[src/rtl/data_memory_ctrl.sv]
`default_nettype none
// +--------------------------------------------------------------------------+
// | Module      : data_memory_ctrl                                           |
// | Description : Word-addressed data memory for the MIPS MEM stage with     |
// |               byte-lane writes, req/ready handshake, configurable wait   |
// |               states, out-of-range error reporting and an optional       |
// |               post-reset initialisation sweep (DMEM_RESET_INIT_EN).      |
// | Revision    : 1.0 - initial release                                      |
// +--------------------------------------------------------------------------+
module data_memory_ctrl #(
    parameter int DATA_W      = 32,
    parameter int DEPTH       = 64,
    parameter int ADDR_W      = 32,
    parameter int WAIT_STATES = 1
) (
    input  logic                  clk,
    input  logic                  rst,
    input  logic                  req,
    input  logic                  we,
    input  logic [ADDR_W-1:0]     addr,
    input  logic [DATA_W/8-1:0]   byte_en,
    input  logic [DATA_W-1:0]     wdata,
    output logic                  ready,
    output logic                  rvalid,
    output logic [DATA_W-1:0]     rdata,
    output logic                  err,
    output logic                  busy
);

    localparam int c_LANES = DATA_W / 8;
    localparam int c_OFF_W = $clog2(c_LANES);
    localparam int c_IDX_W = $clog2(DEPTH);
    localparam int c_LIM_W = ADDR_W + 1;
    // First byte address past the end of storage; one extra bit so it never wraps
    localparam logic [c_LIM_W-1:0] c_LIMIT = c_LIM_W'(DEPTH * c_LANES);
    localparam logic [3:0]         c_WAIT  = 4'(WAIT_STATES);

    localparam logic [1:0] c_ST_IDLE = 2'd0;
    localparam logic [1:0] c_ST_WAIT = 2'd1;
    localparam logic [1:0] c_ST_RESP = 2'd2;
`ifdef DMEM_RESET_INIT_EN
    localparam logic [1:0] c_ST_INIT = 2'd3;
    localparam logic [1:0] c_ST_RST  = c_ST_INIT;
`else
    localparam logic [1:0] c_ST_RST  = c_ST_IDLE;
`endif

    logic [DATA_W-1:0]  r_mem [DEPTH];
    logic [1:0]         r_state;
    logic [3:0]         r_cnt;
    logic [c_IDX_W-1:0] r_idx;
    logic               r_oor;
`ifdef DMEM_RESET_INIT_EN
    logic [c_IDX_W-1:0] r_ptr;
    logic               r_busy;
`endif

    logic [c_IDX_W-1:0] w_idx;
    logic               w_oor;
    logic               w_accept;
    logic [DATA_W-1:0]  w_cur;
    logic [DATA_W-1:0]  w_merged;
    logic               w_mem_we;
    logic [c_IDX_W-1:0] w_mem_idx;
    logic [DATA_W-1:0]  w_mem_wdata;

    assign w_idx    = addr[c_OFF_W +: c_IDX_W];
    assign w_oor    = {1'b0, addr} >= c_LIMIT;
    assign w_accept = (r_state == c_ST_IDLE) && req;
    // In IDLE the live address is looked up (for merging); later the captured one
    assign w_cur    = r_mem[(r_state == c_ST_IDLE) ? w_idx : r_idx];

    // Per-lane merge of the incoming write data over the currently stored word
    genvar g;
    generate
        for (g = 0; g < c_LANES; g++) begin : g_lane
            assign w_merged[8*g +: 8] = byte_en[g] ? wdata[8*g +: 8] : w_cur[8*g +: 8];
        end
    endgenerate

`ifdef DMEM_RESET_INIT_EN
    assign busy = r_busy;
`else
    assign busy = 1'b0;
`endif

    // Single write port: accepted in-range writes, or the init sweep
    always_comb begin
        w_mem_we    = 1'b0;
        w_mem_idx   = w_idx;
        w_mem_wdata = w_merged;
        if (w_accept && we && !w_oor) begin
            w_mem_we = !rst;
        end
`ifdef DMEM_RESET_INIT_EN
        if (r_state == c_ST_INIT) begin
            w_mem_we    = !rst;
            w_mem_idx   = r_ptr;
            w_mem_wdata = DATA_W'(r_ptr);
        end
`endif
    end

    // Storage array; not reset, contents are owned by the sweep or by writes
    always_ff @(posedge clk) begin
        if (w_mem_we) begin
            r_mem[w_mem_idx] <= w_mem_wdata;
        end
    end

    // Control FSM with registered response outputs
    always_ff @(posedge clk or posedge rst) begin
        if (rst) begin
            r_state <= c_ST_RST;
            r_cnt   <= '0;
            r_idx   <= '0;
            r_oor   <= 1'b0;
            ready   <= 1'b0;
            rvalid  <= 1'b0;
            err     <= 1'b0;
            rdata   <= '0;
`ifdef DMEM_RESET_INIT_EN
            r_ptr   <= '0;
            r_busy  <= 1'b1;
`endif
        end else begin
            ready  <= 1'b0;
            rvalid <= 1'b0;
            err    <= 1'b0;
            case (r_state)
`ifdef DMEM_RESET_INIT_EN
                c_ST_INIT: begin
                    r_ptr <= r_ptr + c_IDX_W'(1);
                    if (r_ptr == c_IDX_W'(DEPTH - 1)) begin
                        r_state <= c_ST_IDLE;
                        r_busy  <= 1'b0;
                    end
                end
`endif
                c_ST_IDLE: begin
                    if (req) begin
                        r_idx <= w_idx;
                        r_oor <= w_oor;
                        r_cnt <= c_WAIT;
                        if (WAIT_STATES == 0) begin
                            // Entering RESP on the commit edge: memory still
                            // holds the old word, so present the merge directly
                            r_state <= c_ST_RESP;
                            rdata   <= w_oor ? '0 : (we ? w_merged : w_cur);
                        end else begin
                            r_state <= c_ST_WAIT;
                        end
                    end
                end
                c_ST_WAIT: begin
                    r_cnt <= r_cnt - 4'd1;
                    if (r_cnt == 4'd1) begin
                        // Writes committed at acceptance, so this is the merged word
                        r_state <= c_ST_RESP;
                        rdata   <= r_oor ? '0 : w_cur;
                    end
                end
                c_ST_RESP: begin
                    ready   <= 1'b1;
                    rvalid  <= !r_oor;
                    err     <= r_oor;
                    r_state <= c_ST_IDLE;
                end
                default: r_state <= c_ST_RST;
            endcase
        end
    end

endmodule
`default_nettype wire

[config.mk]
export PLATFORM = ihp-sg13g2
export DESIGN_NAME = data_memory_ctrl
export DESIGN_NICKNAME = d
export VERILOG_FILES = /design/src/rtl/data_memory_ctrl.sv
export SDC_FILE = /design/constraint.sdc
export NUM_CORES = 2
export LEC_CHECK = 0
export CAP_MARGIN = 20
export CELL_PAD_IN_SITES_DETAIL_PLACEMENT = 0
export CELL_PAD_IN_SITES_GLOBAL_PLACEMENT = 1
export CORE_UTILIZATION = 50
export CTS_CLUSTER_DIAMETER = 60
export DETAILED_ROUTE_END_ITERATION = 8
export DONT_BUFFER_PORTS = 1
export PLACE_DENSITY_LB_ADDON = 0.1
export SYNTH_ARGS = -nofsm -noshare
export SYNTH_HDL_FRONTEND = slang
export SYNTH_SLANG_ARGS = --single-unit
export TNS_END_PERCENT = 1
[constraint.sdc]
create_clock -name clk -period 6.2 [get_ports clk]
set_input_delay 0 -clock clk [delete_from_list [all_inputs] [get_ports clk]]
set_output_delay 0 -clock clk [all_outputs]
set_load 0.1 [all_outputs]
=== Yosys cells after proc, flatten, opt, wreduce, memory -nomap -nowiden ===
Memories as Yosys holds them, arrays and structs flattened.
Cells that the tools add are included.

* Memory bits (writable): 2,048
* Bits in registers: 48
* Memories: 1
* Output and inout bits: 36

{| class="wikitable"
|+ Memory list
! memory !! depth !! width !! rd ports !! clocked after Yosys merged registers in !! wr ports !! RTL line !! text
|-
| r_mem || 64 || 32 || 1 || 0 || 1 || 48 || <nowiki>logic [DATA_W-1:0] r_mem [DEPTH];</nowiki>
|}

* Order comparisons: 1
* Equal/unequal tests: 5
* Multiplexer cells: 17
* $add $sub $neg: 1
* Reduce and logical (&&, ||, !) cells: 12

{| class="wikitable"
|+ Operators by type and width
! operator !! number
|-
| 32-bit by 9-bit >= comparator with 1-bit output, second input constant || 1
|-
| 32-bit two-way mux || 1
|-
| 8-bit two-way mux || 4
|-
| 4-bit case mux with 2 select lines || 1
|-
| 2-bit AND reduction || 4
|-
| 1-bit two-way mux || 6
|-
| 6-bit two-way mux || 1
|-
| 4-bit by 1-bit == test with 1-bit output, second input constant || 1
|-
| 2-bit two-way mux || 2
|-
| 4-bit two-way mux || 1
|-
| 2-bit != test, second input constant || 2
|-
| 2-bit case mux with 2 select lines || 1
|-
| 4-bit by 1-bit subtractor with 4-bit output, second input constant || 1
|-
| 1-bit logical AND || 3
|-
| 1-bit zero test || 3
|-
| 2-bit by 1-bit == test with 1-bit output, second input constant || 1
|-
| 2-bit == test, second input constant || 1
|-
| 2-bit zero test || 1
|-
| 2-bit nonzero test || 1
|}

=== Longest topological paths before layout ===
* Depth in word-level cells: 7
* Depth in mapped cells: 17
* Gate-level depth less buffers: 8

=== Worst setup path before layout ===
Ideal clock, no wire load.

* Path type: input -> register
* Start: input port rst
* End: memory r_mem[29][23]
* Path slack: 4.160 ns
* Arrival time: 1.915 ns
* Buffers on the path: 5
* Cell stages on the path: 13
* Path through: inv_1 > nand2_1 > nor3_1 > and2_1 > buf_8 > and2_1 > buf_2 > buf_4 > nand2_1 > buf_4 > buf_4 > nor2_1 > a22oi_1

* Word-level cells in the longest chain between the ends: 4

{| class="wikitable"
|+ Ends and longest elaborated chain
! what !! RTL line !! text
|-
| start, declared || 17 || <nowiki>input logic rst,</nowiki>
|-
| 1-bit zero test (no line) || -- ||
|-
| 1-bit two-way mux || 92 || <nowiki>if (w_accept && we && !w_oor) begin</nowiki>
|-
| 1-bit two-way mux || 106 || <nowiki>if (w_mem_we) begin</nowiki>
|-
| 1-bit two-way mux (implied by the code) || 107 || <nowiki>r_mem[w_mem_idx] <= w_mem_wdata;</nowiki>
|-
| end, declared || 48 ||
|}

No other way between the ends.

=== Worst setup path after layout ===
* Start: register r_state[1]
* End: memory r_mem[27][26]

* Word-level cells in the longest chain between the ends: 7
* Elaborated cells between the ends (all ways): 10

{| class="wikitable"
|+ Ends and longest elaborated chain
! what !! RTL line !! text
|-
| start, declared || 49 || <nowiki>logic [1:0] r_state;</nowiki>
|-
| start signal, assigned || 114 || <nowiki>r_state <= c_ST_RST;</nowiki>
|-
| start signal, assigned || 148 || <nowiki>r_state <= c_ST_RESP;</nowiki>
|-
| start signal, assigned || 151 || <nowiki>r_state <= c_ST_WAIT;</nowiki>
|-
| 2-bit zero test (*) || 69, 71 ||
|-
| branches (longest 6 deep; another with memory 64 x 32 bit) || -- ||
|}

Every way passes the cells marked *.

==> impl_results.html <==
<table>
<tr><th>Metric</th><th>Value</th></tr>
<tr><th colspan="2">Final layout</th></tr>
<tr><td>Post-layout nets</td><td>14200</td></tr>
<tr><td>Number of filler cells placed in the layout</td><td>21100</td></tr>
<tr><td>Layout-stage area growth over the synthesis result</td><td>14.2%</td></tr>
<tr><td>Commonest non-fill, non-tap cells in the layout</td><td>2096 x sg13g2_dfrbpq_1, 2048 x sg13g2_tiehi, 1651 x sg13g2_nand2_1, 1534 x sg13g2_nor2_1, 1274 x sg13g2_buf_1</td></tr>
<tr><td>Fraction of layout instances using a drive strength above 1</td><td>4.14%</td></tr>
<tr><td>Most common cell after layout, fill and taps aside</td><td>sg13g2_dfrbpq_1</td></tr>
<tr><th colspan="2">Clocking</th></tr>
<tr><td>Sink Count</td><td>2096</td></tr>
<tr><td>H-tree lvl count</td><td>6</td></tr>
<tr><td>Maximum buffer depth of the clock tree</td><td>4</td></tr>
<tr><td>Insertion delay of the later-clocked pin in the worst-skew pair</td><td>0.48 ns</td></tr>
<tr><td>TritonCTS clock tree</td><td>done</td></tr>
<tr><td>Clock input transition at the sequential cells of the worst setup and hold paths</td><td>0.02 ns</td></tr>
<tr><td>Total setup buffers inserted after CTS</td><td>0</td></tr>
<tr><td>Cell at the root of the clock tree</td><td>sg13g2_buf_16</td></tr>
<tr><td>Number of buffers added by the clock tree synthesis step</td><td>394</td></tr>
<tr><th colspan="2">Synth</th></tr>
<tr><td>Average cell area after synthesis</td><td>17.2 µm²</td></tr>
<tr><td>Biggest area consumer among synthesized cells</td><td>sg13g2_dfrbpq_1</td></tr>
<tr><td>Area share of the leading cell type in the synthesized netlist</td><td>51.4%</td></tr>
<tr><td>Synthesized area</td><td>0.200 mm²</td></tr>
<tr><td>Total number of yosys warnings</td><td>1</td></tr>
<tr><td>Flop and latch count out of synthesis</td><td>2096</td></tr>
<tr><td>Synth Instances</td><td>11600</td></tr>
<tr><td>Synth Flop Type</td><td>sg13g2_dfrbpq_1</td></tr>
<tr><td>Share of the yosys chip area belonging to registers</td><td>51.4%</td></tr>
<tr><td>Number of distinct library cell variants in the gate-level netlist after synthesis</td><td>38</td></tr>
<tr><td>Largest cells by area after synthesis</td><td>sg13g2_dfrbpq_1 51%, sg13g2_nand2_1 6.0%, sg13g2_nor2_1 5.6%</td></tr>
<tr><th colspan="2">Drt</th></tr>
<tr><td>Count of antenna-violating nets left after detailed routing</td><td>0</td></tr>
<tr><td>Violation count after the first detailed-route iteration</td><td>7810</td></tr>
<tr><td>Vias after detailed routing</td><td>92400</td></tr>
<tr><td>Number of vias per cell after detailed routing</td><td>6.45</td></tr>
<tr><td>Overall routed net length</td><td>591000 µm</td></tr>
<tr><td>DRC viols</td><td>0</td></tr>
<tr><td>Routed len/inst</td><td>41.2 µm</td></tr>
<tr><td>Router iterations before antenna repair</td><td>6</td></tr>
<tr><th colspan="2">Die</th></tr>
<tr><td>Inserted tap cell count</td><td>0</td></tr>
<tr><td>Vertical die dimension</td><td>667 µm</td></tr>
<tr><td>Starting density of the core</td><td>50.4%</td></tr>
<tr><td>Area of the die</td><td>0.445 mm²</td></tr>
<tr><td>Number of standard-cell rows in the floorplan</td><td>166</td></tr>
<tr><td># IOs</td><td>108</td></tr>
<tr><td>Std-Cell Core Area</td><td>0.396 mm²</td></tr>
<tr><td>Die Wd</td><td>667 µm</td></tr>
<tr><th colspan="2">Critical path</th></tr>
<tr><td>Critical Path AT</td><td>5.36 ns</td></tr>
<tr><td>Critical Path RT</td><td>6.54 ns</td></tr>
<tr><td>Worst r2r path cells</td><td>13</td></tr>
<tr><td>Highest fanout seen on the critical path</td><td>8</td></tr>
<tr><td>Cell-by-cell trace of the critical path</td><td>nor2_2, buf_1, buf_1, mux2_1, nor2_1, buf_2, buf_2, nand3_1, nand4_1, nand4_1, a221oi_1, dlygate4sd3_1, a21oi_1</td></tr>
<tr><td>Worst R2R Start</td><td>r_state[1]</td></tr>
<tr><td>Worst setup SP type</td><td>register</td></tr>
<tr><td>Reg2reg end</td><td>r_mem[27][26]</td></tr>
<tr><td>Number of buffers and inverters on the critical path</td><td>5</td></tr>
<tr><td>Family of cells with the greatest summed delay on the critical path</td><td>buffers and inverters</td></tr>
<tr><td>Kind of end point of the critical path</td><td>register</td></tr>
<tr><td>Crit Path Category</td><td>reg -&gt; reg</td></tr>
<tr><td>Worst path slowest cell</td><td>sg13g2_nor2_1</td></tr>
<tr><td>Delay contributed by the slowest stage of the critical path</td><td>0.93 ns</td></tr>
<tr><td>Reg2Reg Setup Slack</td><td>1.18 ns</td></tr>
<tr><th colspan="2">Min path</th></tr>
<tr><td>Hold path endpoint</td><td>r_mem[20][20]</td></tr>
<tr><td>Cell count of the worst hold path</td><td>3</td></tr>
<tr><td>Type of the worst min-delay path</td><td>in -&gt; reg</td></tr>
<tr><td>Min-delay src</td><td>byte_en[2]</td></tr>
<tr><th colspan="2">Global routing</th></tr>
<tr><td>Wire length of the first global-routing pass</td><td>808000 µm</td></tr>
<tr><td>Total global routing track utilization</td><td>16.5%</td></tr>
<tr><td>Largest net degree at the start of global routing</td><td>71</td></tr>
<tr><td>Vias in the first global route</td><td>89000</td></tr>
<tr><td>Antenna violations before repair</td><td>19</td></tr>
<tr><td>GR Overflow Total</td><td>0</td></tr>
<tr><th colspan="2">STA</th></tr>
<tr><td>Peak clock frequency supported by timing</td><td>0.199 GHz</td></tr>
<tr><td>Share of the clock period used by the worst path after layout</td><td>80.9%</td></tr>
<tr><td>Number of max-fanout violations in the final report</td><td>1</td></tr>
<tr><td>Final setup violating endpoints</td><td>0</td></tr>
<tr><td>Least-Margin Pin Slew</td><td>1.42 ns</td></tr>
<tr><td>Count of final hold-check violations</td><td>0</td></tr>
<tr><td>Max_slew headroom</td><td>43.4%</td></tr>
<tr><td>Number of max-slew violations in the final report</td><td>0</td></tr>
<tr><td>Total Negative Setup Slacks</td><td>0 ns</td></tr>
<tr><td>Final clock skew</td><td>0.0146 ns</td></tr>
<tr><td>Final critical delay including setup and external delays</td><td>5.02 ns</td></tr>
<tr><td>RSZ-0062 raised after global routing</td><td>false</td></tr>
<tr><th colspan="2">Pwr</th></tr>
<tr><td>Power Dens Cells</td><td>196 mW/mm²</td></tr>
<tr><td>Leakage power of the design</td><td>11800 nW</td></tr>
<tr><td>Part of the total power dissipated in the clock network</td><td>33.7%</td></tr>
<tr><td>Flop pwr share</td><td>39.9%</td></tr>
<tr><td>Combinational power share</td><td>26.3%</td></tr>
<tr><td>Maximum ir drop on the vdd rail</td><td>31600 µV</td></tr>
<tr><td>Switching share of power</td><td>28.3%</td></tr>
<tr><td>Cell Int Power</td><td>0.0321 W</td></tr>
<tr><td>Net switching power of the design</td><td>0.0127 W</td></tr>
<tr><td>PnR Total Power</td><td>0.0448 W</td></tr>
<tr><th colspan="2">Placement</th></tr>
<tr><td>Post-detailed-placement half-perimeter wirelength</td><td>449000 µm</td></tr>
<tr><td>Count of buffers inserted at the top-level ports</td><td>0</td></tr>
<tr><td>Gpl congestion</td><td>0.520</td></tr>
<tr><th colspan="2">Flow run</th></tr>
<tr><td>Number of maximum-capacitance constraint violations</td><td>0</td></tr>
<tr><th colspan="2">Status</th></tr>
<tr><td>Status</td><td>complete, but fails checks</td></tr>
<tr><td>Violations in the final reports</td><td>max-fanout violations</td></tr>
</table>
## kinds of logic after synthesis
family | synth area share, %
AO/OA/AOI/OAI | 12.8
buffers and inverters | 11.6
flip-flops | 51.4
multiplexers | 9.21
other | 0.00726
AND/OR/NAND/NOR | 15.1
## state kept, by name, indices dropped and copies added (netlist names)
name,flops
r_mem,2048
rdata,32
r_idx,6
r_cnt,4
r_state,2
err,1
r_oor,1
ready,1
rvalid,1
## cell usage after synthesis (3+ instances only)
cell type,n
sg13g2_dfrbpq_1,2096
sg13g2_buf_4,362
sg13g2_nor3_2,10
sg13g2_or4_1,14
sg13g2_and2_1,76
sg13g2_a221oi_1,185
sg13g2_nor3_1,63
sg13g2_mux2_1,513
sg13g2_nand2_2,4
sg13g2_and3_1,12
sg13g2_a22oi_1,715
sg13g2_nor2_2,21
sg13g2_buf_8,274
sg13g2_or2_1,12
sg13g2_a21o_1,22
sg13g2_nor2b_1,17
sg13g2_nor2_1,1534
sg13g2_nand3_1,275
sg13g2_nor4_1,23
sg13g2_and4_1,4
sg13g2_nor4_2,5
sg13g2_nand2_1,1651
sg13g2_a21oi_1,638
sg13g2_mux4_1,238
sg13g2_o21ai_1,999
sg13g2_buf_16,10
sg13g2_nand4_1,84
sg13g2_buf_1,291
sg13g2_inv_1,1011
sg13g2_or3_1,3
sg13g2_buf_2,368
sg13g2_nand2b_1,85
## worst max-delay path by stage
stage | cells past startpoint | start | end | slack [ns]
2_1_floorplan | 13 | rst | r_mem[29][23] | 4.16
3_3_place_gp | 17 | r_state[1] | r_mem[16][29] | 1.60
3_5_place_dp | 17 | r_state[1] | r_mem[54][27] | 1.56
4_1_cts | 13 | r_state[1] | r_mem[27][26] | 1.40
5_1_grt | 13 | r_state[1] | r_mem[27][26] | 1.12
6_report | 13 | r_state[1] | r_mem[27][26] | 1.18
## per-stage QoR
step / setup slack, ns / std cells / area, µm² / hold WS (ns) / util, %
2_1_floorplan: 4.16 / 13700 / 215000 / 0.202 / -
3_3_place_gp: 1.60 / 13600 / 207000 / 0.179 / 52.1
3_5_place_dp: 1.56 / 13600 / 207000 / 0.178 / 52.1
4_1_cts: 1.40 / 14300 / 228000 / 0.00256 / 57.5
5_1_grt: 1.12 / 14300 / 228000 / 0.0275 / 57.6
6_report: 1.18 / 14300 / 228000 / 0.0347 / 57.6
## power by group through the flow
stage	Clock [W]	Combinational, W	Sequential (W)
global route	0.0155	0.0124	0.0179
global placement	0	0.0115	0.0180
detailed placement	0	0.0115	0.0180
floorplan	0	0.00916	0.0180
finish	0.0151	0.0118	0.0179
CTS	0.0150	0.0116	0.0179
## routing by layer
layer / wire (µm) / global-route usage (%)
Metal2: 263000 / 36.2
Metal3: 277000 / 28.4
Metal4: 43900 / 1.63
Metal5: 6230 / 0.422
## tightest hold or removal path: cells and delay by family
kind / cells / cell delay [ns]
AO/OA/AOI/OAI: 1 / 0.07
AND/OR/NAND/NOR: 2 / 0.33
## repair_timing
item | in CTS | in global routing
resized for setup | 0 | 0
hold endpoints to repair | 593 | 1
hold buffers | 64 | 1
## final cells by class
cell class              instances  area (µm²)  area share [%]
inverters                    1012        5510            2.41
diodes                         48         261           0.114
tie cells                    2049       14900            6.51
clock buffers                 452       19600            8.58
repair buffers               1376       10700            4.66
clock inverters                98         715           0.313
multi-input cells            7208       74100            32.5
flip-flops and latches       2096      103000            45.0
No activity file was read; power rests on OpenSTA's default activity.
